This design was run with a modified .lib file in place of the original IHP SG13G2 PDK's. Gate delays, capacitances and power were changed (see the excerpt below), so these are not the results of the original IHP SG13G2. The PDK's .lef, .gds and wire RC files are unchanged.

<file path="src/rtl/glitc_align_pkg.sv">
// Shared types and the sample-slice helper for the GLITC per-channel word aligner.
package glitc_align_pkg;

  localparam int unsigned NSAMP     = 4;
  localparam int unsigned SAMP_BITS = 12;
  localparam int unsigned WORD_BITS = NSAMP * SAMP_BITS;

  typedef logic [NSAMP-1:0][SAMP_BITS-1:0] word_t;

  typedef enum logic [2:0] {
    S_IDLE,
    S_SETTLE,
    S_COUNT,
    S_LOCKED,
    S_FAIL
  } state_t;

  // Aligned sample k = s[k+4-ofs], with s0..s3 from prev and s4..s7 from cur.
  function automatic word_t sample_slice(input word_t prev, input word_t cur,
                                         input logic [1:0] ofs);
    logic [2*NSAMP-1:0][SAMP_BITS-1:0] s;
    logic [2:0]                        idx;
    word_t                             res;
    s = {cur, prev};
    for (int k = 0; k < NSAMP; k++) begin
      idx    = 3'(k + NSAMP) - 3'(ofs);
      res[k] = s[idx];
    end
    return res;
  endfunction

endpackage

</file>
<file path="src/rtl/glitc_word_delay.sv">
// Programmable whole-word delay: latency 1 for delay 0/1, otherwise delay-1 beyond the input.
module glitc_word_delay
  import glitc_align_pkg::*;
#(
  parameter int unsigned DEPTH = 8
) (
  input  logic                     clk,
  input  logic                     rst_n,
  input  word_t                    din,
  input  logic [$clog2(DEPTH)-1:0] delay,
  output word_t                    dout
);

  localparam int unsigned DW   = $clog2(DEPTH);
  localparam int unsigned TAPS = (DEPTH > 2) ? DEPTH - 2 : 1;

  word_t          sr [TAPS];
  logic [DW-1:0]  tap_idx;

  always_comb tap_idx = delay - DW'(2);

  always_ff @(posedge clk or negedge rst_n) begin
    if (!rst_n) begin
      for (int i = 0; i < int'(TAPS); i++) sr[i] <= '0;
      dout <= '0;
    end else begin
      sr[0] <= din;
      for (int i = 1; i < int'(TAPS); i++) sr[i] <= sr[i-1];
      dout <= (delay < DW'(2)) ? din : sr[tap_idx];
    end
  end

endmodule

</file>
<file path="src/rtl/glitc_sample_aligner.sv">
// GLITC per-channel sample aligner: training search for the sample offset plus word delay.
// Optional mismatch counter while locked: define GLITC_ALIGN_ERRCNT_EN.
module glitc_sample_aligner
  import glitc_align_pkg::*;
#(
  parameter int unsigned MATCH_COUNT = 16,
  parameter int unsigned SETTLE      = 2,
  parameter int unsigned DELAY_DEPTH = 8
) (
  input  logic                           clk,
  input  logic                           rst_n,
  input  logic [WORD_BITS-1:0]           din_i,
  input  logic [WORD_BITS-1:0]           pattern_i,
  input  logic                           train_i,
  input  logic [$clog2(DELAY_DEPTH)-1:0] delay_i,
  output logic [WORD_BITS-1:0]           dout_o,
  output logic [1:0]                     offset_o,
  output logic                           busy_o,
  output logic                           locked_o,
  output logic                           fail_o,
  output logic [15:0]                    err_count_o
);

  localparam int unsigned CW  = $clog2(MATCH_COUNT + 1);
  localparam int unsigned SCW = $clog2(SETTLE);

  word_t           cur, prev, aligned, dly_out;
  state_t          state;
  logic [CW-1:0]   match_cnt;
  logic [SCW-1:0]  settle_cnt;

  // Two-word window and the offset-selected slice.
  always_ff @(posedge clk or negedge rst_n) begin
    if (!rst_n) begin
      cur     <= '0;
      prev    <= '0;
      aligned <= '0;
    end else begin
      prev    <= cur;
      cur     <= din_i;
      aligned <= sample_slice(prev, cur, offset_o);
    end
  end

  glitc_word_delay #(.DEPTH(DELAY_DEPTH)) u_delay (
    .clk   (clk),
    .rst_n (rst_n),
    .din   (aligned),
    .delay (delay_i),
    .dout  (dly_out)
  );

  assign dout_o = dly_out;

  // Search FSM; train_i overrides every state, including the cycle a lock would occur.
  always_ff @(posedge clk or negedge rst_n) begin
    if (!rst_n) begin
      state      <= S_IDLE;
      offset_o   <= '0;
      match_cnt  <= '0;
      settle_cnt <= '0;
      busy_o     <= 1'b0;
      locked_o   <= 1'b0;
      fail_o     <= 1'b0;
    end else if (train_i) begin
      state      <= S_SETTLE;
      offset_o   <= '0;
      match_cnt  <= '0;
      settle_cnt <= '0;
      busy_o     <= 1'b1;
      locked_o   <= 1'b0;
      fail_o     <= 1'b0;
    end else begin
      case (state)
        S_SETTLE: begin
          if (settle_cnt == SCW'(SETTLE - 1)) begin
            state      <= S_COUNT;
            settle_cnt <= '0;
          end else begin
            settle_cnt <= settle_cnt + SCW'(1);
          end
        end
        S_COUNT: begin
          if (aligned == pattern_i) begin
            if (match_cnt == CW'(MATCH_COUNT - 1)) begin
              state     <= S_LOCKED;
              match_cnt <= CW'(MATCH_COUNT);
              busy_o    <= 1'b0;
              locked_o  <= 1'b1;
            end else begin
              match_cnt <= match_cnt + CW'(1);
            end
          end else if (offset_o != 2'd3) begin
            state     <= S_SETTLE;
            offset_o  <= offset_o + 2'd1;
            match_cnt <= '0;
          end else begin
            state  <= S_FAIL;
            busy_o <= 1'b0;
            fail_o <= 1'b1;
          end
        end
        default: ;
      endcase
    end
  end

`ifdef GLITC_ALIGN_ERRCNT_EN
  // Saturating count of words that disagree with the pattern after lock.
  always_ff @(posedge clk or negedge rst_n) begin
    if (!rst_n) begin
      err_count_o <= '0;
    end else if (train_i) begin
      err_count_o <= '0;
    end else if (state == S_LOCKED && aligned != pattern_i && err_count_o != 16'hFFFF) begin
      err_count_o <= err_count_o + 16'd1;
    end
  end
`else
  assign err_count_o = '0;
`endif

endmodule

</file>
<file path="config.mk">
export PLATFORM = ihp-sg13g2
export DESIGN_NAME = glitc_sample_aligner
export DESIGN_NICKNAME = d
export VERILOG_FILES = /design/src/rtl/glitc_align_pkg.sv /design/src/rtl/glitc_word_delay.sv /design/src/rtl/glitc_sample_aligner.sv
export SDC_FILE = /design/constraint.sdc
export NUM_CORES = 1
export LEC_CHECK = 0
export ABC_AREA = 1
export BUFFER_PORTS_ARGS = -buffer_cell sg13g2_buf_2
export CAP_MARGIN = 20
export CORE_ASPECT_RATIO = 1.2
export CORE_UTILIZATION = 50
export CTS_CLUSTER_SIZE = 5
export DETAILED_ROUTE_END_ITERATION = 10
export HOLD_SLACK_MARGIN = 0.05
export LIB_FILES = /design/modified/sg13g2_stdcell_typ_1p20V_25C.lib
export PLACE_DENSITY_LB_ADDON = 0.12
export SYNTH_ARGS = -nofsm -noshare
export SYNTH_HDL_FRONTEND = slang
export SYNTH_SLANG_ARGS = --single-unit
</file>
<file path="constraint.sdc">
create_clock -name clk -period 1.74 [get_ports clk]
set_input_delay 0.087 -clock clk [delete_from_list [all_inputs] [get_ports clk]]
set_output_delay 0.087 -clock clk [all_outputs]
set_load 0.05 [all_outputs]
</file>
<file path="ihp-sg13g2_excerpts/config.mk">
# From ihp-sg13g2/config.mk (excerpt)
# A value set with ?= is a default, which the design's own settings replace.
export DONT_USE_CELLS += \
sg13g2_lgcp_1 \
sg13g2_sighold \
sg13g2_slgcp_1 \
sg13g2_dfrbp_2
export CORE_MARGIN ?= 17.5
export PLACE_DENSITY ?= 0.65
export MIN_ROUTING_LAYER    ?= Metal2
export MAX_ROUTING_LAYER    ?= Metal5
</file>
<file path="ihp-sg13g2_excerpts/tech.lef">
# From ihp-sg13g2/lef/sg13g2_tech.lef (excerpt)
LAYER Metal2
  TYPE ROUTING ;
  DIRECTION VERTICAL ;
  PITCH 0.48 ;
  WIDTH 0.20 ;
END Metal2
LAYER Metal3
  TYPE ROUTING ;
  DIRECTION HORIZONTAL ;
  PITCH 0.42 ;
  WIDTH 0.20 ;
END Metal3
LAYER Metal4
  TYPE ROUTING ;
  DIRECTION VERTICAL ;
  PITCH 0.48 ;
  WIDTH 0.20 ;
END Metal4
LAYER Metal5
  TYPE ROUTING ;
  DIRECTION HORIZONTAL ;
  PITCH 0.42 ;
  WIDTH 0.20 ;
END Metal5
# From ihp-sg13g2/lef/sg13g2_stdcell.lef (excerpt)
SITE CoreSite
  CLASS CORE ;
  SIZE 0.48 BY 3.78 ;
END CoreSite
</file>
<file path="ihp-sg13g2_excerpts/setRC.tcl">
# From ihp-sg13g2/setRC.tcl (excerpt)
# Resistance in kohm and capacitance in pF, per um of wire. Final timing uses extracted values instead.
set_layer_rc -layer Metal2 -resistance 2.53519E-03 -capacitance 1.69121E-04
set_layer_rc -layer Metal3 -resistance 1.54329E-03 -capacitance 1.82832E-04
set_layer_rc -layer Metal4 -resistance 6.31424E-04 -capacitance 1.66454E-04
set_layer_rc -layer Metal5 -resistance 6.84051E-04 -capacitance 8.57431E-05
set_wire_rc -signal -resistance 2.07259E-03 -capacitance 1.73072E-04
set_wire_rc -clock -resistance 2.48603E-03 -capacitance 1.44812E-04
</file>
<file path="ihp-sg13g2_excerpts/modified/cells.lib">
/* modified .lib: these are not the original PDK's values */
/* An excerpt, not the whole library; the values are the modified ones that the flow read. It holds,
   for a selection of cell families, the type with the most total area after synthesis of the first
   run. Some cells of the worst setup path after synthesis of the first run are included. Delay
   tables are given for some arcs of that path, cut to the rows and columns near its slews and
   loads. Where several tables fit an arc's edges, the slowest sets its delay; tables that set no
   delay on this path are left out. The other tables are samples, cut to their first index points.
   Everything else is left out. */
/* /design/modified/sg13g2_stdcell_typ_1p20V_25C.lib (modified) */
library (sg13g2_stdcell_typ_1p20V_25C) {
  delay_model : table_lookup;
  capacitive_load_unit (1,pf);
  leakage_power_unit : "1pW";
  time_unit : "1ns";
  voltage_unit : "1V";
  nom_voltage : 1.2;
  power_lut_template (POWER_7x7ds1) {
    variable_1 : input_transition_time;
    variable_2 : total_output_net_capacitance;
  }
  lu_table_template (TIMING_DELAY_7x7ds1) {
    variable_1 : input_net_transition;
    variable_2 : total_output_net_capacitance;
  }
  power_lut_template (passive_POWER_7x1ds1) {
    variable_1 : input_transition_time;
  }
  cell (sg13g2_a22oi_1) {
    area : 10.8486;
    cell_leakage_power : 91.6509;
    pin (Y) {
      direction : "output";
      function : "!((A1*A2)+(B1*B2))";
      timing () {
        related_pin : "B1";
        timing_sense : negative_unate;
        timing_type : combinational;
        when : "(A1 * !A2)";
        cell_rise (TIMING_DELAY_7x7ds1) {
          index_1 ("0.0186, 0.0966");
          index_2 ("0.001, 0.0234, 0.039");
          values ( \
            "0.0564421, 0.187392, 0.276691", \
            "0.0867177, 0.222975, 0.31255" \
          );
        }
      }
    }
    pin (A1) {
      direction : "input";
      capacitance : 0.00372433;
    }
    pin (A2) {
      direction : "input";
      capacitance : 0.00371483;
    }
    pin (B1) {
      direction : "input";
      capacitance : 0.00364544;
    }
    pin (B2) {
      direction : "input";
      capacitance : 0.00361847;
    }
  }
  cell (sg13g2_buf_1) {
    area : 7.2576;
    cell_leakage_power : 68.3965;
    pin (X) {
      direction : "output";
      function : "A";
    }
    pin (A) {
      direction : "input";
      capacitance : 0.0024671;
    }
  }
  cell (sg13g2_buf_2) {
    area : 9.072;
    pin (X) {
      direction : "output";
      function : "A";
      timing () {
        related_pin : "A";
        timing_sense : positive_unate;
        timing_type : combinational;
        cell_rise (TIMING_DELAY_7x7ds1) {
          index_1 ("0.0186, 0.0966, 0.174, 0.3294");
          index_2 ("0.001, 0.0468");
          values ( \
            "0.0381264, 0.0858174", \
            "0.0635857, 0.112012", \
            "0.0800584, 0.129492", \
            "0.103899, 0.156208" \
          );
        }
      }
    }
    pin (A) {
      direction : "input";
      capacitance : 0.00285499;
    }
  }
  cell (sg13g2_dfrbpq_1) {
    area : 48.9888;
    cell_leakage_power : 357.361;
    pin (Q) {
      direction : "output";
      function : "IQ";
      timing () {
        related_pin : "CLK";
        timing_sense : non_unate;
        timing_type : rising_edge;
        cell_rise (TIMING_DELAY_7x7ds1) {
          index_1 ("0.0186, 0.0966, 0.174");
          index_2 ("0.039, 0.0648");
          values ( \
            "0.219844, 0.279496", \
            "0.251601, 0.310956", \
            "0.272797, 0.332143" \
          );
        }
      }
    }
    pin (CLK) {
      direction : "input";
      capacitance : 0.00268659;
      internal_power () {
        rise_power (passive_POWER_7x1ds1) {
          index_1 ("0.0186, 0.0966, 0.174");
          values ( \
            "0.010384, 0.0100209, 0.0100457" \
          );
        }
      }
    }
    pin (D) {
      direction : "input";
      capacitance : 0.00137703;
    }
    pin (RESET_B) {
      direction : "input";
      capacitance : 0.00493406;
    }
    ff (IQ,IQN) {
      clear : "RESET_B'";
      clocked_on : "CLK";
      next_state : "D";
    }
  }
  cell (sg13g2_inv_1) {
    area : 5.4432;
    cell_leakage_power : 69.9336;
    pin (Y) {
      direction : "output";
      function : "!(A)";
      timing () {
        related_pin : "A";
        timing_sense : negative_unate;
        timing_type : combinational;
        cell_rise (TIMING_DELAY_7x7ds1) {
          index_1 ("0.0186, 0.0966, 0.174");
          index_2 ("0.0234, 0.039");
          values ( \
            "0.0636727, 0.0961028", \
            "0.0955342, 0.129256", \
            "0.120773, 0.158428" \
          );
        }
      }
    }
    pin (A) {
      direction : "input";
      capacitance : 0.00295347;
    }
  }
  cell (sg13g2_mux2_1) {
    area : 18.144;
    cell_leakage_power : 172.437;
    pin (X) {
      direction : "output";
      function : "(!S*A0)+(S*A1)";
      timing () {
        related_pin : "A0";
        timing_sense : positive_unate;
        timing_type : combinational;
        cell_rise (TIMING_DELAY_7x7ds1) {
          index_1 ("0.0186, 0.0966");
          index_2 ("0.001, 0.0234");
          values ( \
            "0.0894269, 0.169364", \
            "0.129626, 0.209939" \
          );
        }
      }
    }
    pin (A0) {
      direction : "input";
      capacitance : 0.00347569;
    }
    pin (A1) {
      direction : "input";
      capacitance : 0.00360576;
    }
    pin (S) {
      direction : "input";
      capacitance : 0.00631289;
    }
  }
  cell (sg13g2_nand2_1) {
    area : 7.2576;
    cell_leakage_power : 82.0581;
    pin (Y) {
      direction : "output";
      function : "!(A*B)";
      timing () {
        related_pin : "A";
        timing_sense : negative_unate;
        timing_type : combinational;
        cell_fall (TIMING_DELAY_7x7ds1) {
          index_1 ("0.0186, 0.0966");
          index_2 ("0.001, 0.0234");
          values ( \
            "0.019597, 0.0806923", \
            "0.0344053, 0.107639" \
          );
        }
      }
      timing () {
        related_pin : "B";
        timing_sense : negative_unate;
        timing_type : combinational;
        cell_fall (TIMING_DELAY_7x7ds1) {
          index_1 ("0.0186, 0.0966");
          index_2 ("0.001, 0.0234");
          values ( \
            "0.0227896, 0.0833138", \
            "0.0388014, 0.107289" \
          );
        }
      }
      internal_power () {
        related_pin : "B";
        rise_power (POWER_7x7ds1) {
          index_1 ("0.0186, 0.0966, 0.174");
          index_2 ("0.001, 0.0234, 0.039");
          values ( \
            "0.00115089, 0.00123794, 0.00122338", \
            "0.00106088, 0.00115762, 0.00116069", \
            "0.00112952, 0.00112124, 0.00114313" \
          );
        }
      }
    }
    pin (A) {
      direction : "input";
      capacitance : 0.00349198;
    }
    pin (B) {
      direction : "input";
      capacitance : 0.00360353;
    }
  }
  cell (sg13g2_nor2_1) {
    area : 7.2576;
    cell_leakage_power : 102.825;
    pin (Y) {
      direction : "output";
      function : "!(A+B)";
      timing () {
        related_pin : "A";
        timing_sense : negative_unate;
        timing_type : combinational;
        cell_rise (TIMING_DELAY_7x7ds1) {
          index_1 ("0.0186, 0.0966");
          index_2 ("0.001, 0.0234");
          values ( \
            "0.049079, 0.202313", \
            "0.0767644, 0.238727" \
          );
        }
      }
    }
    pin (A) {
      direction : "input";
      capacitance : 0.00343597;
    }
    pin (B) {
      direction : "input";
      capacitance : 0.00329854;
    }
  }
  cell (sg13g2_o21ai_1) {
    area : 9.072;
    cell_leakage_power : 144.37;
    pin (Y) {
      direction : "output";
      function : "!((A1+A2)*B1)";
      timing () {
        related_pin : "A1";
        timing_sense : negative_unate;
        timing_type : combinational;
        cell_rise (TIMING_DELAY_7x7ds1) {
          index_1 ("0.0186, 0.0966");
          index_2 ("0.001, 0.0234");
          values ( \
            "0.0828835, 0.277297", \
            "0.118232, 0.31748" \
          );
        }
      }
      internal_power () {
        related_pin : "B1";
        rise_power (POWER_7x7ds1) {
          index_1 ("0.0186, 0.0966");
          index_2 ("0.001, 0.0234, 0.039");
          values ( \
            "0.00108747, 0.00141724, 0.00141235", \
            "0.000988987, 0.00126568, 0.00129071" \
          );
        }
      }
    }
    pin (A1) {
      direction : "input";
      capacitance : 0.00320297;
    }
    pin (A2) {
      direction : "input";
      capacitance : 0.00317357;
    }
    pin (B1) {
      direction : "input";
      capacitance : 0.00304915;
    }
  }
  cell (sg13g2_or2_1) {
    area : 9.072;
    cell_leakage_power : 108.001;
    pin (X) {
      direction : "output";
      function : "(A+B)";
      timing () {
        related_pin : "A";
        timing_sense : positive_unate;
        timing_type : combinational;
        cell_rise (TIMING_DELAY_7x7ds1) {
          index_1 ("0.0186, 0.0966");
          index_2 ("0.001, 0.0234");
          values ( \
            "0.0400204, 0.0868621", \
            "0.0664066, 0.11362" \
          );
        }
      }
    }
    pin (A) {
      direction : "input";
      capacitance : 0.002765;
    }
    pin (B) {
      direction : "input";
      capacitance : 0.00257277;
    }
  }
  cell (sg13g2_tielo) {
    area : 7.2576;
    cell_leakage_power : 43.386;
    pin (L_LO) {
      direction : "output";
      function : "0";
    }
  }
  cell (sg13g2_xnor2_1) {
    area : 14.5152;
    cell_leakage_power : 130.494;
    pin (Y) {
      direction : "output";
      function : "!(A^B)";
      timing () {
        related_pin : "A";
        timing_sense : non_unate;
        timing_type : combinational;
        cell_rise (TIMING_DELAY_7x7ds1) {
          index_1 ("0.0186, 0.0966");
          index_2 ("0.001, 0.0234, 0.039");
          values ( \
            "0.0380773, 0.13049, 0.193443", \
            "0.0573565, 0.153008, 0.216215" \
          );
        }
      }
    }
    pin (A) {
      direction : "input";
      capacitance : 0.00562179;
    }
    pin (B) {
      direction : "input";
      capacitance : 0.00508831;
    }
  }
}
</file>
Results with the modified .lib:
# ---- After elaboration in Yosys (flattened, before gate mapping)
# Index checks and enable logic that the tools add are counted.
dict set report word_totals {
  regBits 494
  in_bits 102
  output_inout_bits 69
  wordCells 129
}
dict set report classes {
  n_addsub 8
  magnitude_cmp 6
  eq_ne 11
  muxes 43
  n_bitwise 1
  n_reduce_logical 13
}
# cell count
set ops {}
lappend ops {{binary-select mux 12 bit (select 3 bit)} 4}
lappend ops {{binary-select mux 48 bit (select 3 bit)} 1}
lappend ops {{two-way mux 48 bit} 3}
lappend ops {{== test 48 bit} 1}
lappend ops {{two-way mux 12 bit} 4}
lappend ops {{two-way mux 5 bit} 5}
lappend ops {{< comparator 3 x 4 -> 1 bit, second input constant} 4}
lappend ops {{two-way mux 1 bit} 16}
lappend ops {{two-way mux 3 bit} 5}
lappend ops {{AND reduction 3 bit} 5}
lappend ops {{subtractor 3 x 2 -> 3 bit, first input constant} 4}
lappend ops {{nonzero test 2 bit} 5}
lappend ops {{two-way mux 2 bit} 4}
lappend ops {{inequality test 2 bit, second input constant} 3}
lappend ops {{inequality test 3 bit, second input constant} 2}
lappend ops {{case mux 3 bit (2 select lines)} 1}
lappend ops {{nonzero test 3 bit} 2}
lappend ops {{adder 5 x 1 -> 5 bit, second input constant} 1}
lappend ops {{== test 5 x 4 -> 1 bit, second input constant} 1}
lappend ops {{>= comparator 4 bit, second input constant} 1}
lappend ops {{inequality test 4 bit, second input constant} 1}
lappend ops {{inverter 3 -> 4 bit} 1}
lappend ops {{== test 3 x 1 -> 1 bit, second input constant} 1}
lappend ops {{== test 3 x 2 -> 1 bit, second input constant} 1}
lappend ops {{6 further kinds} 6}

# ---- Logic depth before layout (Yosys ltp)
# Gate-level depths: netlist of the first run.
dict set report depth {
  word_depth 6
  ltp_mapped 18
  ltp_nobuf 18
}

# ---- Cells and area by module
# A second synthesis of the first run with hierarchy kept.
dict set report unflattened {
  hier_cells 1855
  hier_area_um2 34754.0
}
# module n_inst cells_each area_each_um2 seq_area_each_um2
set by_module_without_submodules {}
lappend by_module_without_submodules {glitc_word_delay 1 1217 23313.2 16460.2}
lappend by_module_without_submodules {glitc_sample_aligner 1 638 11440.8 7152.4}

# ---- Worst setup path before layout of the first run
# No wires, ideal clock.
dict set report synth_timing {
  kind {register to register}
  from {register offset_o[1]}
  to {register aligned[11] in the netlist's numbering}
  setup_time_ns 0.105
  arrival_ns 0.781
  required_time_ns 1.635
  slack_ns 0.854
  stages_incl_launch_ff 8
  path_buffers 3
  period_less_slack_ns 0.886
  cell_sequence {dfrbpq_1 > buf_2 > nand2_1 > inv_1 > buf_2 > buf_2 > nand2_1 > a22oi_1}
}
dict set report synth_via {
  elab_chain_len 3
}
# item line
set synth_rtl {}
lappend synth_rtl {{start: declaration} glitc_sample_aligner.sv:17} ;# output logic [1:0] offset_o,
lappend synth_rtl {{start signal: assignment} glitc_sample_aligner.sv:95} ;# offset_o <= offset_o + 2'd1;
lappend synth_rtl {{subtractor 3 x 2 -> 3 bit} glitc_align_pkg.sv:26} ;# idx = 3'(k + NSAMP) - 3'(ofs);
lappend synth_rtl {{binary-select mux 12 bit (select 3 bit)} glitc_align_pkg.sv:27} ;# res[k] = s[idx];
lappend synth_rtl {{two-way mux 12 bit (implied by the code)} glitc_align_pkg.sv:27}
lappend synth_rtl {{end signal: assignment} glitc_sample_aligner.sv:41} ;# aligned <= sample_slice(prev, cur, offset_o);
lappend synth_rtl {{end: declaration} glitc_sample_aligner.sv:27} ;# word_t cur, prev, aligned, dly_out;
# Every way passes these cells. The select of a mux whose other input is x is not followed.
# A chain may end at the register's enable or synchronous reset.

# ---- Worst setup path in the final report of the first run
dict set report layout_timing {
  from {register offset_o[0]}
  to {register aligned[34] in the netlist's numbering}
}
# Same word-level chain as after synthesis.

# ---- Use of the excerpt's cells after synthesis of the first run
# cell_type count area_um2
set synth_cells_by_type {}
lappend synth_cells_by_type {dfrbpq_1 482 23612.6}
lappend synth_cells_by_type {nand2_1 284 2061.2}
lappend synth_cells_by_type {o21ai_1 140 1270.1}
lappend synth_cells_by_type {xnor2_1 48 696.7}
lappend synth_cells_by_type {inv_1 111 604.2}
lappend synth_cells_by_type {buf_1 71 515.3}
lappend synth_cells_by_type {a22oi_1 22 238.7}
lappend synth_cells_by_type {buf_2 21 190.5}
lappend synth_cells_by_type {mux2_1 6 108.9}
lappend synth_cells_by_type {or2_1 1 9.1}
lappend synth_cells_by_type {nor2_1 1 7.3}
lappend synth_cells_by_type {tielo 1 7.3}
lappend synth_cells_by_type {{other types (10)} 457 4189.4}
lappend synth_cells_by_type {{all cells} 1645 33511.1}

# ---- Slew, load and delay along the worst setup path after synthesis of the first run
# No wires, ideal clock.
dict set report synth_launch {
  kind {register to register}
  launch_clk_at_ns 0.0000
}
# cell_type pins edges input_slew_ns output_load_pF cell_delay_ns t_out_ns
set synth_arcs {}
lappend synth_arcs {dfrbpq_1 {CLK -> Q} {rise -> rise} 0.0000 0.0529 0.2444 0.2444}
lappend synth_arcs {buf_2 {A -> X} {rise -> rise} 0.1837 0.0212 0.1035 0.3479}
lappend synth_arcs {nand2_1 {B -> Y} {rise -> fall} 0.0405 0.0159 0.0690 0.4169}
lappend synth_arcs {inv_1 {A -> Y} {fall -> rise} 0.0672 0.0242 0.0851 0.5020}
lappend synth_arcs {buf_2 {A -> X} {rise -> rise} 0.0822 0.0360 0.0958 0.5978}
lappend synth_arcs {buf_2 {A -> X} {rise -> rise} 0.0571 0.0365 0.0879 0.6857}
lappend synth_arcs {nand2_1 {A -> Y} {rise -> fall} 0.0575 0.0035 0.0344 0.7201}
lappend synth_arcs {a22oi_1 {B1 -> Y} {fall -> rise} 0.0257 0.0014 0.0614 0.7814}
dict set report synth_path_end {
  arrival_ns 0.7814
  required_time_ns 1.6351
  slack_ns 0.8537
}

Results with the modified .lib:
==> flow_summary.json, run 1 <==
{
  "status": "finished, violations left",
  "violations": "fanout limit",
  "fin_total_pwr_mw": 39.3,
  "fin_area_um2": 42400,
  "critPathMaxFanout": 8,
  "wirelength_um": 63900,
  "post_cts_resized": 0,
  "drtIter0Drc": 627,
  "layout_setup_ws_ns": 0.460,
  "drc_errors": 0,
  "drv_slew": 0,
  "irDropWorstVdd_v": 0.0163,
  "finalSetupViolations": 0,
  "crit_type": "flip-flop to flip-flop",
  "multi_input_area_um2": 8420,
  "diodes": 0,
  "tritoncts": "done",
  "fp.dieW_um": 271,
  "p_leak_nw": 1380,
  "grt_pass1_wl_um": 97000,
  "yosysTopAreaCell": "dfrbpq_1",
  "switchingPower_mw": 8.26,
  "sequentialPowerShare_pct": 52.2,
  "grt_pass1_vias": 13300,
  "wl_per_cell_um": 30.5,
  "overflow": 0,
  "netlist_instances": 1645,
  "root_buffer": "buf_16",
  "setup_tns_ns": 0,
  "syn2layout_area_growth_pct": 26.5,
  "cts.sinks": 482,
  "rsz0062_at_grt": "no",
  "die_area_um2": 86400,
  "gp_congestion": 0.518,
  "antenna_found_initial": 1,
  "fin_nets": 2179,
  "ys_ff_latch": 482,
  "first_pass_iters": 5,
  "synth_top_area_share_pct": 70.5,
  "placed_cell_area_um2": 35700,
  "clock.fmax_mhz": 781,
  "crit_arrival_ns": 1.34,
  "tightestPinTransition_ns": 0.331,
  "io_pins": 171,
  "regArea_um2": 23600,
  "final_cell_mix": "dfrbpq_1, nand2_1, nand2b_1",
  "relSlewSlack_pct": 86.8,
  "synth_cell_types": 22,
  "clockBufferDepth": 3,
  "fillers": 3005,
  "internal-power_mw": 31.1,
  "antenna_left": 0,
  "yosysSeqAreaShare_pct": 70.5,
  "p_comb_share_pct": 10.5,
  "grt.total_usage_pct": 9.66,
  "start_kind": "flip-flop",
  "die_h_um": 319,
  "floorplan.tapcells": 0,
  "drive_gt1_share_pct": 15.8,
  "netlist_area_um2": 33500,
  "dpl_worst_slack_ns": 0.472,
  "core_um2": 65900,
  "yosysWarnings": 1,
  "cts_max_level": 4,
  "clk_pin_slew_ns": 0.01,
  "start_util_pct": 50.8,
  "grt_max_degree": 17,
  "worstPathRequired_ns": 1.80,
  "fin_crit_ns": 1.28,
  "power_density_nw_per_um2": 928,
  "switching_share_pct": 21.0,
  "final_common_cell": "dfrbpq_1",
  "clkPwrFrac_pct": 37.4,
  "synthTopCellsByArea": "dfrbpq_1, nand2_1, nand2b_1, nand3_1, o21ai_1",
  "hold_violations": 0,
  "dp_hpwl_um": 48400,
  "cts_buffers": 114,
  "end_kind": "flip-flop",
  "insertion_delay_ns": 0.23,
  "vias": 12600,
  "holdCritPathClass": "primary input to flip-flop",
  "avgViaCountPerCell": 6.05,
  "avgSynthCellArea_um2": 20.4,
  "row_count": 74,
  "drv_fanout": 1,
  "period_share_pct": 73.6,
  "maxCapViolCount": 0,
  "cts_setup_buffers": 0,
  "skew_ns": 0.0166,
  "portBuffers": 154
}
-- power groups by stage --
stage | logic (mW) | clock network [mW] | registers (mW)
2_1_floorplan | 2.16 | 0 | 20.5
3_3_place_gp | 4.06 | 0 | 20.5
3_5_place_dp | 4.07 | 0 | 20.6
4_1_cts | 4.16 | 14.8 | 20.6
5_1_grt | 4.56 | 15.2 | 20.9
6_report | 4.11 | 14.7 | 20.5
-- worst paths after layout --
path                                      start               end  slack, ns  depth (start not counted)
worst min register to register  u_delay.sr[146]    u_delay.sr[98]       0.15                          0
worst max-delay path                offset_o[0]       aligned[34]       0.46                          8
max in group asynchronous                 rst_n  u_delay.dout[36]       1.05                          5
worst max register to register      offset_o[0]       aligned[34]       0.46                          8
min in group asynchronous                 rst_n        settle_cnt       0.17                          2
worst min-delay path                 delay_i[2]   u_delay.dout[7]       0.11                          5
-- repair_timing --
action                                  CTS  global route
endpoints found under the hold margin    50             0
endpoints found under the setup margin    0             0
hold buffers                             49             0
-- routing by layer --
| metal | wire, um | share of wire (%) | vias up | GRT usage, % |
|---|---|---|---|---|
| Metal3 | 27000 | 42 | 239 | 14.7 |
| Metal4 | 2150 | 3.4 | 0 | 0.352 |
| Metal2 | 34700 | 54 | 5876 | 24.5 |
| Metal1 | - | - | 6533 | - |
| Metal5 | 0 | 0 | - | 0 |
-- critical path: stages, from the launching register on --
cell and delay (ns):
dfrbpq_1 0.19, buf_1 0.13, inv_2 0.06, nand2_1 0.15, inv_1 0.17, buf_1 0.16, nand2b_1 0.06, nand4_1 0.03
o21ai_1 0.18
-- sequential cells by signal (all words and copies together), names as in the netlist --
register	count
u_delay.sr	288
aligned	48
cur	48
u_delay.dout	48
prev	36
match_cnt	5
state	3
offset_o	2
busy_o	1
fail_o	1
locked_o	1
settle_cnt	1
-- cells in the mapped netlist, drive strengths merged --
library cell,instances
dfrbpq,482
nand2,291
nand2b,230
nand3,189
o21ai,140
inv,132
buf,92
xnor2,48
a22oi,22
mux2,6
nand4,5
nand3b,3
a21o,1
a21oi,1
nor2,1
or2,1
tielo,1
-- stage by stage --
stage | std cells | hold WS (ns) | util (%)
6_report | 2091 | 0.109 | 64.3
3_3_place_gp | 1912 | 0.153 | 54.2
2_1_floorplan | 1660 | 0.114 | -
4_1_cts | 2091 | 0.0707 | 64.3
3_5_place_dp | 1912 | 0.153 | 54.2
5_1_grt | 2091 | 0.0831 | 64.3
-- kinds of logic after synthesis --
kind of cell,share of synthesized area (%)
AOI/OAI and AO/OA,4.57
xor gates and xnor gates,2.08
DFF,70.5
other,0.0217
muxes,0.325
buffers and inverters,4.39
and+or+nand+nor,18.2
-- area by class of cell --
| class | instances | area share (%) |
|---|---|---|
| clock buffer | 130 | 13.9 |
| sequential | 482 | 55.7 |
| tie | 16 | 0.274 |
| inverter | 132 | 1.80 |
| multi-input combinational | 938 | 19.9 |
| timing repair buffer | 393 | 8.50 |
Power figures use the tool's default switching activity.
==> run 2: changes to the inputs <==
ABC_AREA = 0   (was 1)
clock period = 1.1 ns   (was 1.74 ns; I/O delays follow)
Results with the modified .lib:
==> run 2 against run 1 <==
  * The flow finishes with violations (fanout limit, setup timing)
  * Combinational power down 25%
  * Synthesized area fell by 3.9%
  * Sequential power is 18% higher
  * Worst setup slack worse by 0.53 ns
  * Register-to-register slack lost 0.53 ns
  * Critical path depth stayed put
  * Non-clock buffer count rose by 140
  * Sequential share of layout area shrank 0.84 points
  * Final area is 1.5% higher
  * Critical endpoint is now state[0]
  * Largest power group unchanged
  * Highest routed layer is now Metal5
==> flow_summary.json, run 2 <==
{
  "portBuffers": 154,
  "clockBufferDepth": 3,
  "layout_setup_ws_ns": -0.0684,
  "syn2layout_area_growth_pct": 33.6,
  "start_kind": "flip-flop",
  "finalSetupViolations": 10,
  "skew_ns": 0.0123,
  "irDropWorstVdd_v": 0.0212,
  "period_share_pct": 106,
  "antenna_found_initial": 1,
  "worstPathRequired_ns": 1.27,
  "floorplan.tapcells": 0,
  "insertion_delay_ns": 0.28,
  "largest_reg_flops": 288,
  "crit_arrival_ns": 1.34,
  "fin_area_um2": 43000,
  "vias": 10700,
  "final_cell_mix": "dfrbpq_1, buf_1, buf_2",
  "fin_total_pwr_mw": 50.4,
  "max_flop_register": "u_delay.sr",
  "relSlewSlack_pct": 89.2,
  "crit_buf_inv": 2,
  "die_area_um2": 83500,
  "row_count": 73,
  "status": "finished, violations left",
  "cp_cell_sequence": "xor2_1 -> nor4_2 -> buf_2 -> nand4_1 -> buf_2 -> nor4_2 -> nor2b_2 -> o21ai_1",
  "yosysSeqAreaShare_pct": 73.3,
  "hold_violations": 0,
  "overflow": 0,
  "grt_pass1_vias": 11400,
  "fin_crit_ns": 1.17,
  "tritoncts": "done",
  "placed_cell_area_um2": 35500,
  "synthTopCellsByArea": "dfrbpq_1, mux4_1, o21ai_1, xor2_1, a21oi_1",
  "cts_max_level": 4,
  "clk_pin_slew_ns": 0.01,
  "grt_max_degree": 17,
  "first_pass_iters": 4,
  "wl_metal4_um": 1090,
  "dp_hpwl_um": 41600,
  "drive_gt1_share_pct": 20.8,
  "antenna_left": 0,
  "whs_ns": 0.109,
  "cp_slowest_cell": "nor4_2",
  "die_h_um": 313,
  "synth.most_common_cell": "dfrbpq_1",
  "wl_per_cell_um": 33.2,
  "power_density_nw_per_um2": 1170,
  "fin_nets": 1802,
  "avgSynthCellArea_um2": 28.8,
  "critPathMaxStageDelay_ns": 0.22,
  "grt_pass1_wl_um": 84000,
  "final_common_cell": "dfrbpq_1",
  "end_kind": "flip-flop",
  "synth_cell_types": 31,
  "crit_type": "flip-flop to flip-flop",
  "grt.total_usage_pct": 8.66,
  "root_buffer": "buf_8",
  "critPathTopFamily": "simple AND/OR/NAND/NOR gates",
  "yosysTopAreaCell": "dfrbpq_1",
  "wirelength_um": 56900,
  "cts.sinks": 482,
  "drtIter0Drc": 462,
  "ys_ff_latch": 482,
  "holdCritPathClass": "primary input to flip-flop",
  "wirelength_metal2_um": 31300,
  "start_util_pct": 50.5,
  "drc_errors": 0,
  "drv_fanout": 1,
  "tightestPinTransition_ns": 0.271,
  "rsz0062_at_grt": "yes",
  "synth_flop_cell": "dfrbpq_1",
  "avgViaCountPerCell": 6.26,
  "p_leak_nw": 1270,
  "critPathMaxFanout": 5,
  "yosysWarnings": 1,
  "fp.dieW_um": 267,
  "io_pins": 171,
  "netlist_area_um2": 32200,
  "cts_buffers": 114,
  "maxCapViolCount": 0,
  "violations": "fanout limit, setup timing",
  "wl_metal3_um": 24500,
  "diodes": 0,
  "netlist_instances": 1117,
  "synth_top_area_share_pct": 73.3,
  "ys_top_cells_by_count": "dfrbpq_1, mux4_1, nand2_1, o21ai_1, buf_1",
  "clock.fmax_mhz": 856,
  "drv_slew": 0,
  "core_um2": 63800,
  "gp_congestion": 0.532
}
-- run 2: changes by cell type after synthesis, moves of 21 or more --
cell / delta
nand2b_1: -194
xnor2_1: -47
mux4_1: +95
nand2_1: -202
o21ai_1: -61
nand3_1: -157
inv_1: -104
nor2_1: +22
a22oi_1: -21
nor2b_1: +39
a21oi_1: +69
xor2_1: +49
-- run 2: repair_timing --
action / CTS / global route
setup endpoints to repair: 13 / 13
setup buffers: 6 / 1
endpoints found under the hold margin: 58 / 49
hold buffers: 50 / 47
pin swaps: 14 / 6
resized for setup: 6 / 7
-- run 2: worst paths after layout --
path / start / to / slack (ns) / cells after the start
max in group asynchronous: rst_n / u_delay.sr[186] / 0.46 / 5
min: din_i[43] / cur[43] / 0.11 / 2
max reg2reg: aligned[17] / state[0] / -0.07 / 8
min reg2reg: u_delay.sr[241] / u_delay.sr[193] / 0.16 / 0
max: aligned[17] / state[0] / -0.07 / 8
min in group asynchronous: rst_n / u_delay.sr[120] / 0.32 / 3
-- run 2: logic make-up (layout without fill, tap and decap cells) --
logic type | Yosys count | count (layout) | synth area share, %
DFF | 482 | 482 | 73.3
and+or+nand+nor | 241 | 241 | 6.44
AOI/OAI and AO/OA | 155 | 155 | 4.43
muxes | 100 | 100 | 11.5
buffers and inverters | 88 | 670 | 2.02
xor gates and xnor gates | 50 | 50 | 2.25
other | 1 | 16 | 0.0225
-- run 2: stage by stage --
| stage | utilization [%] | TNS (ns) | cells | worst slack (ns) |
|---|---|---|---|---|
| floorplan | - | -1.17 | 1132 | -0.0388 |
| global placement | 55.5 | -1.40 | 1480 | -0.170 |
| detailed placement | 55.5 | -1.57 | 1480 | -0.187 |
| CTS | 66.1 | -0.600 | 1666 | -0.0851 |
| global route | 67.4 | -1.42 | 1714 | -0.170 |
| finish | 67.4 | -0.486 | 1714 | -0.0684 |
-- run 2: metal layers --
metal   up-vias  part of all wire (%)  global-route usage, %
Metal5        -                0.0035                      0
Metal4        3                   1.9                  0.181
Metal3       91                    43                   13.4
Metal2     5023                    55                   21.9
Metal1     5618                     -                      -
-- run 2: cell type report --
cell class	instances	area, um^2
sequential	482	23600
fill	2594	20800
multi-input combinational	546	8050
clock buffer	130	5850
timing repair buffer	533	5370
tie	16	116
inverter	7	38.1
-- run 2: where the power goes --
group	switching, mW	total (mW)	internal [mW]
registers	0.488	24.2	23.7
clock network	6.52	23.1	16.6
logic	1.76	3.08	1.32
==> run 3: changes to the inputs <==
==> constraint.sdc (replaced) <==
create_clock -name clk -period 1.1 [get_ports clk]
set_input_delay 0.22 -clock clk [delete_from_list [all_inputs] [get_ports clk]]
set_output_delay 0.22 -clock clk [all_outputs]
set_load 0.05 [all_outputs]
Results with the modified .lib:
==> run 3 against run 2 <==
  * The run still ends with fanout limit, setup timing unresolved
  * Die area unchanged
  * Final cell count decreased by 1.6%
  * Clock skew decreased by 0.0058 ns
  * Global-route usage increased by 0.15 points
  * Maximum frequency decreased by 0.62%
  * Clock-buffer cell count unchanged
  * Clock power about the same
  * First-iteration DRC count increased by 23%
  * Critical path type unchanged
==> flow_summary.json, run 3 (same netlist as run 2, synthesis figures left out) <==
{
  "floorplan.tapcells": 0,
  "relSlewSlack_pct": 89.8,
  "cp_cell_sequence": "xor2_1 -> nor4_2 -> buf_2 -> nand4_1 -> buf_4 -> or3_2 -> buf_2 -> nand3b_1 -> a21oi_2",
  "regToRegStartpoint": "aligned[45]",
  "clockBufferDepth": 3,
  "clkPwrFrac_pct": 45.8,
  "root_buffer": "buf_8",
  "period_share_pct": 107,
  "layout_setup_ws_ns": -0.0757,
  "wirelength_um": 55900,
  "tritoncts": "done",
  "hold_violations": 0,
  "fp.dieW_um": 267,
  "wl_per_cell_um": 33.1,
  "overflow": 0,
  "fin_crit_ns": 1.18,
  "core_um2": 63800,
  "r2r_end": "locked_o",
  "max_flop_register": "u_delay.sr",
  "largest_reg_flops": 288,
  "start_util_pct": 50.5,
  "diodes": 0,
  "end_kind": "flip-flop",
  "grt_pass1_vias": 11600,
  "cts_buffers": 114,
  "rsz0062_at_grt": "yes",
  "gp_congestion": 0.514,
  "startpoint": "aligned[45]",
  "place_inst": 1506,
  "dp_hpwl_um": 41300,
  "cts_max_level": 4,
  "irDropWorstVdd_v": 0.0227,
  "skew_ns": 0.00647,
  "critPathMaxStageDelay_ns": 0.17,
  "drv_fanout": 1,
  "row_count": 73,
  "portBuffers": 154,
  "reg2reg_depth": 9,
  "antenna_left": 0,
  "worstPathRequired_ns": 1.27,
  "start_kind": "flip-flop",
  "wirelength_metal2_um": 30800,
  "vias": 10500,
  "grt_pass1_wl_um": 85700,
  "antenna_found_initial": 1,
  "wl_metal3_um": 24200,
  "power_density_nw_per_um2": 1180,
  "drive_gt1_share_pct": 25.4,
  "insertion_delay_ns": 0.27,
  "violations": "fanout limit, setup timing",
  "holdCritPathClass": "primary input to flip-flop",
  "r2r_slack_ns": -0.08,
  "drv_slew": 0,
  "final_common_cell": "dfrbpq_1",
  "status": "finished, violations left",
  "crit_top_cell": "buf_2",
  "fin_nets": 1774,
  "cp-endpoint": "locked_o",
  "io_pins": 171,
  "die_h_um": 313,
  "fin_total_pwr_mw": 50.4,
  "cp_slowest_cell": "dfrbpq_2",
  "clk_pin_slew_ns": 0.01,
  "grt.total_usage_pct": 8.81,
  "top_layer": "Metal4",
  "internal-power_mw": 41.6,
  "switchingPower_mw": 8.74,
  "syn2layout_area_growth_pct": 32.6,
  "avgViaCountPerCell": 6.21,
  "p_comb_share_pct": 6.0,
  "die_area_um2": 83500,
  "crit_type": "flip-flop to flip-flop",
  "switching_share_pct": 17.3,
  "grt_max_degree": 17,
  "final_cell_mix": "dfrbpq_1, buf_2, buf_1",
  "drc_errors": 0,
  "p_leak_nw": 1280,
  "final_cells": 1686,
  "cts.sinks": 482,
  "wl_metal4_um": 895,
  "fillers": 2593,
  "maxCapViolCount": 0,
  "clock.fmax_mhz": 851,
  "drtIter0Drc": 567,
  "critPathMaxFanout": 6,
  "sequentialPowerShare_pct": 48.1,
  "crit_arrival_ns": 1.34,
  "tightestPinTransition_ns": 0.257,
  "first_pass_iters": 4,
  "finalSetupViolations": 12
}
## run 3: cell count changes in the layout (fill, tap and decap cells not counted), sizes merged
| cell | previous run | this run |
|---|---|---|
| dlygate4sd3 | 97 | 48 |
| buf | 566 | 587 |
## run 3: worst min path at each step
stage	slack [ns]	start	cells past startpoint	endpoint
after floorplan	0.16	u_delay.sr[48]	0	u_delay.sr[0]
final	0.11	train_i	2	offset_o[1]
after global routing	0.09	train_i	2	fail_o
after detailed placement	0.16	u_delay.sr[48]	0	u_delay.sr[0]
after CTS	0.08	train_i	2	offset_o[1]
after global placement	0.16	u_delay.sr[69]	0	u_delay.sr[21]
## run 3: repair_timing
item                                   CTS  global route
endpoints found under the hold margin   48             0
setup endpoints to repair               13            14
gates resized for setup                 11             6
pin swaps                               10             6
setup buffers                            2             0
hold buffers                            48             0
## run 3: layer usage
layer   vias to the layer above  track usage (%)
Metal4                        0           0.0258
Metal1                     5572                -
Metal2                     4806             22.5
Metal3                       99             13.7
Metal5                        -                0
## run 3: critical path: cells and delay by family (launching register included)
kind            cells  cell delay (ns)
simple gates        4             0.51
buf+inv             3             0.24
flops               1             0.17
xor+xnor            1             0.08
compound gates      1             0.07
## run 3: area by class of cell
type / instances / area [um^2] / share of cell area (%)
tie: 16 / 116 / 0.272
clock buffer: 130 / 5850 / 13.7
inverter: 7 / 38.1 / 0.0892
multi-input combinational: 546 / 8100 / 19.0
timing repair buffer: 505 / 4950 / 11.6
sequential: 482 / 23600 / 55.4
## run 3: power by group through the flow
stage / Sequential [mW] / Combinational, mW / Clock (mW)
after floorplan: 24.5 / 1.29 / 0
after global routing: 24.4 / 3.31 / 24.0
after global placement: 24.3 / 2.95 / 0
after CTS: 24.3 / 3.09 / 23.3
after detailed placement: 24.3 / 2.97 / 0
final: 24.2 / 3.04 / 23.1
## run 3: per-stage QoR
step	setup TNS, ns	util, %	hold WS (ns)	setup WS, ns	cell area, um^2
final	-0.652	66.9	0.110	-0.0757	42700
after CTS	-0.748	66.8	0.0846	-0.0857	42700
after global routing	-1.61	66.9	0.0878	-0.157	42700
after detailed placement	-2.29	56.4	0.161	-0.202	36000
after global placement	-2.14	56.3	0.160	-0.192	36000
after floorplan	-1.18	-	0.158	-0.0388	32500
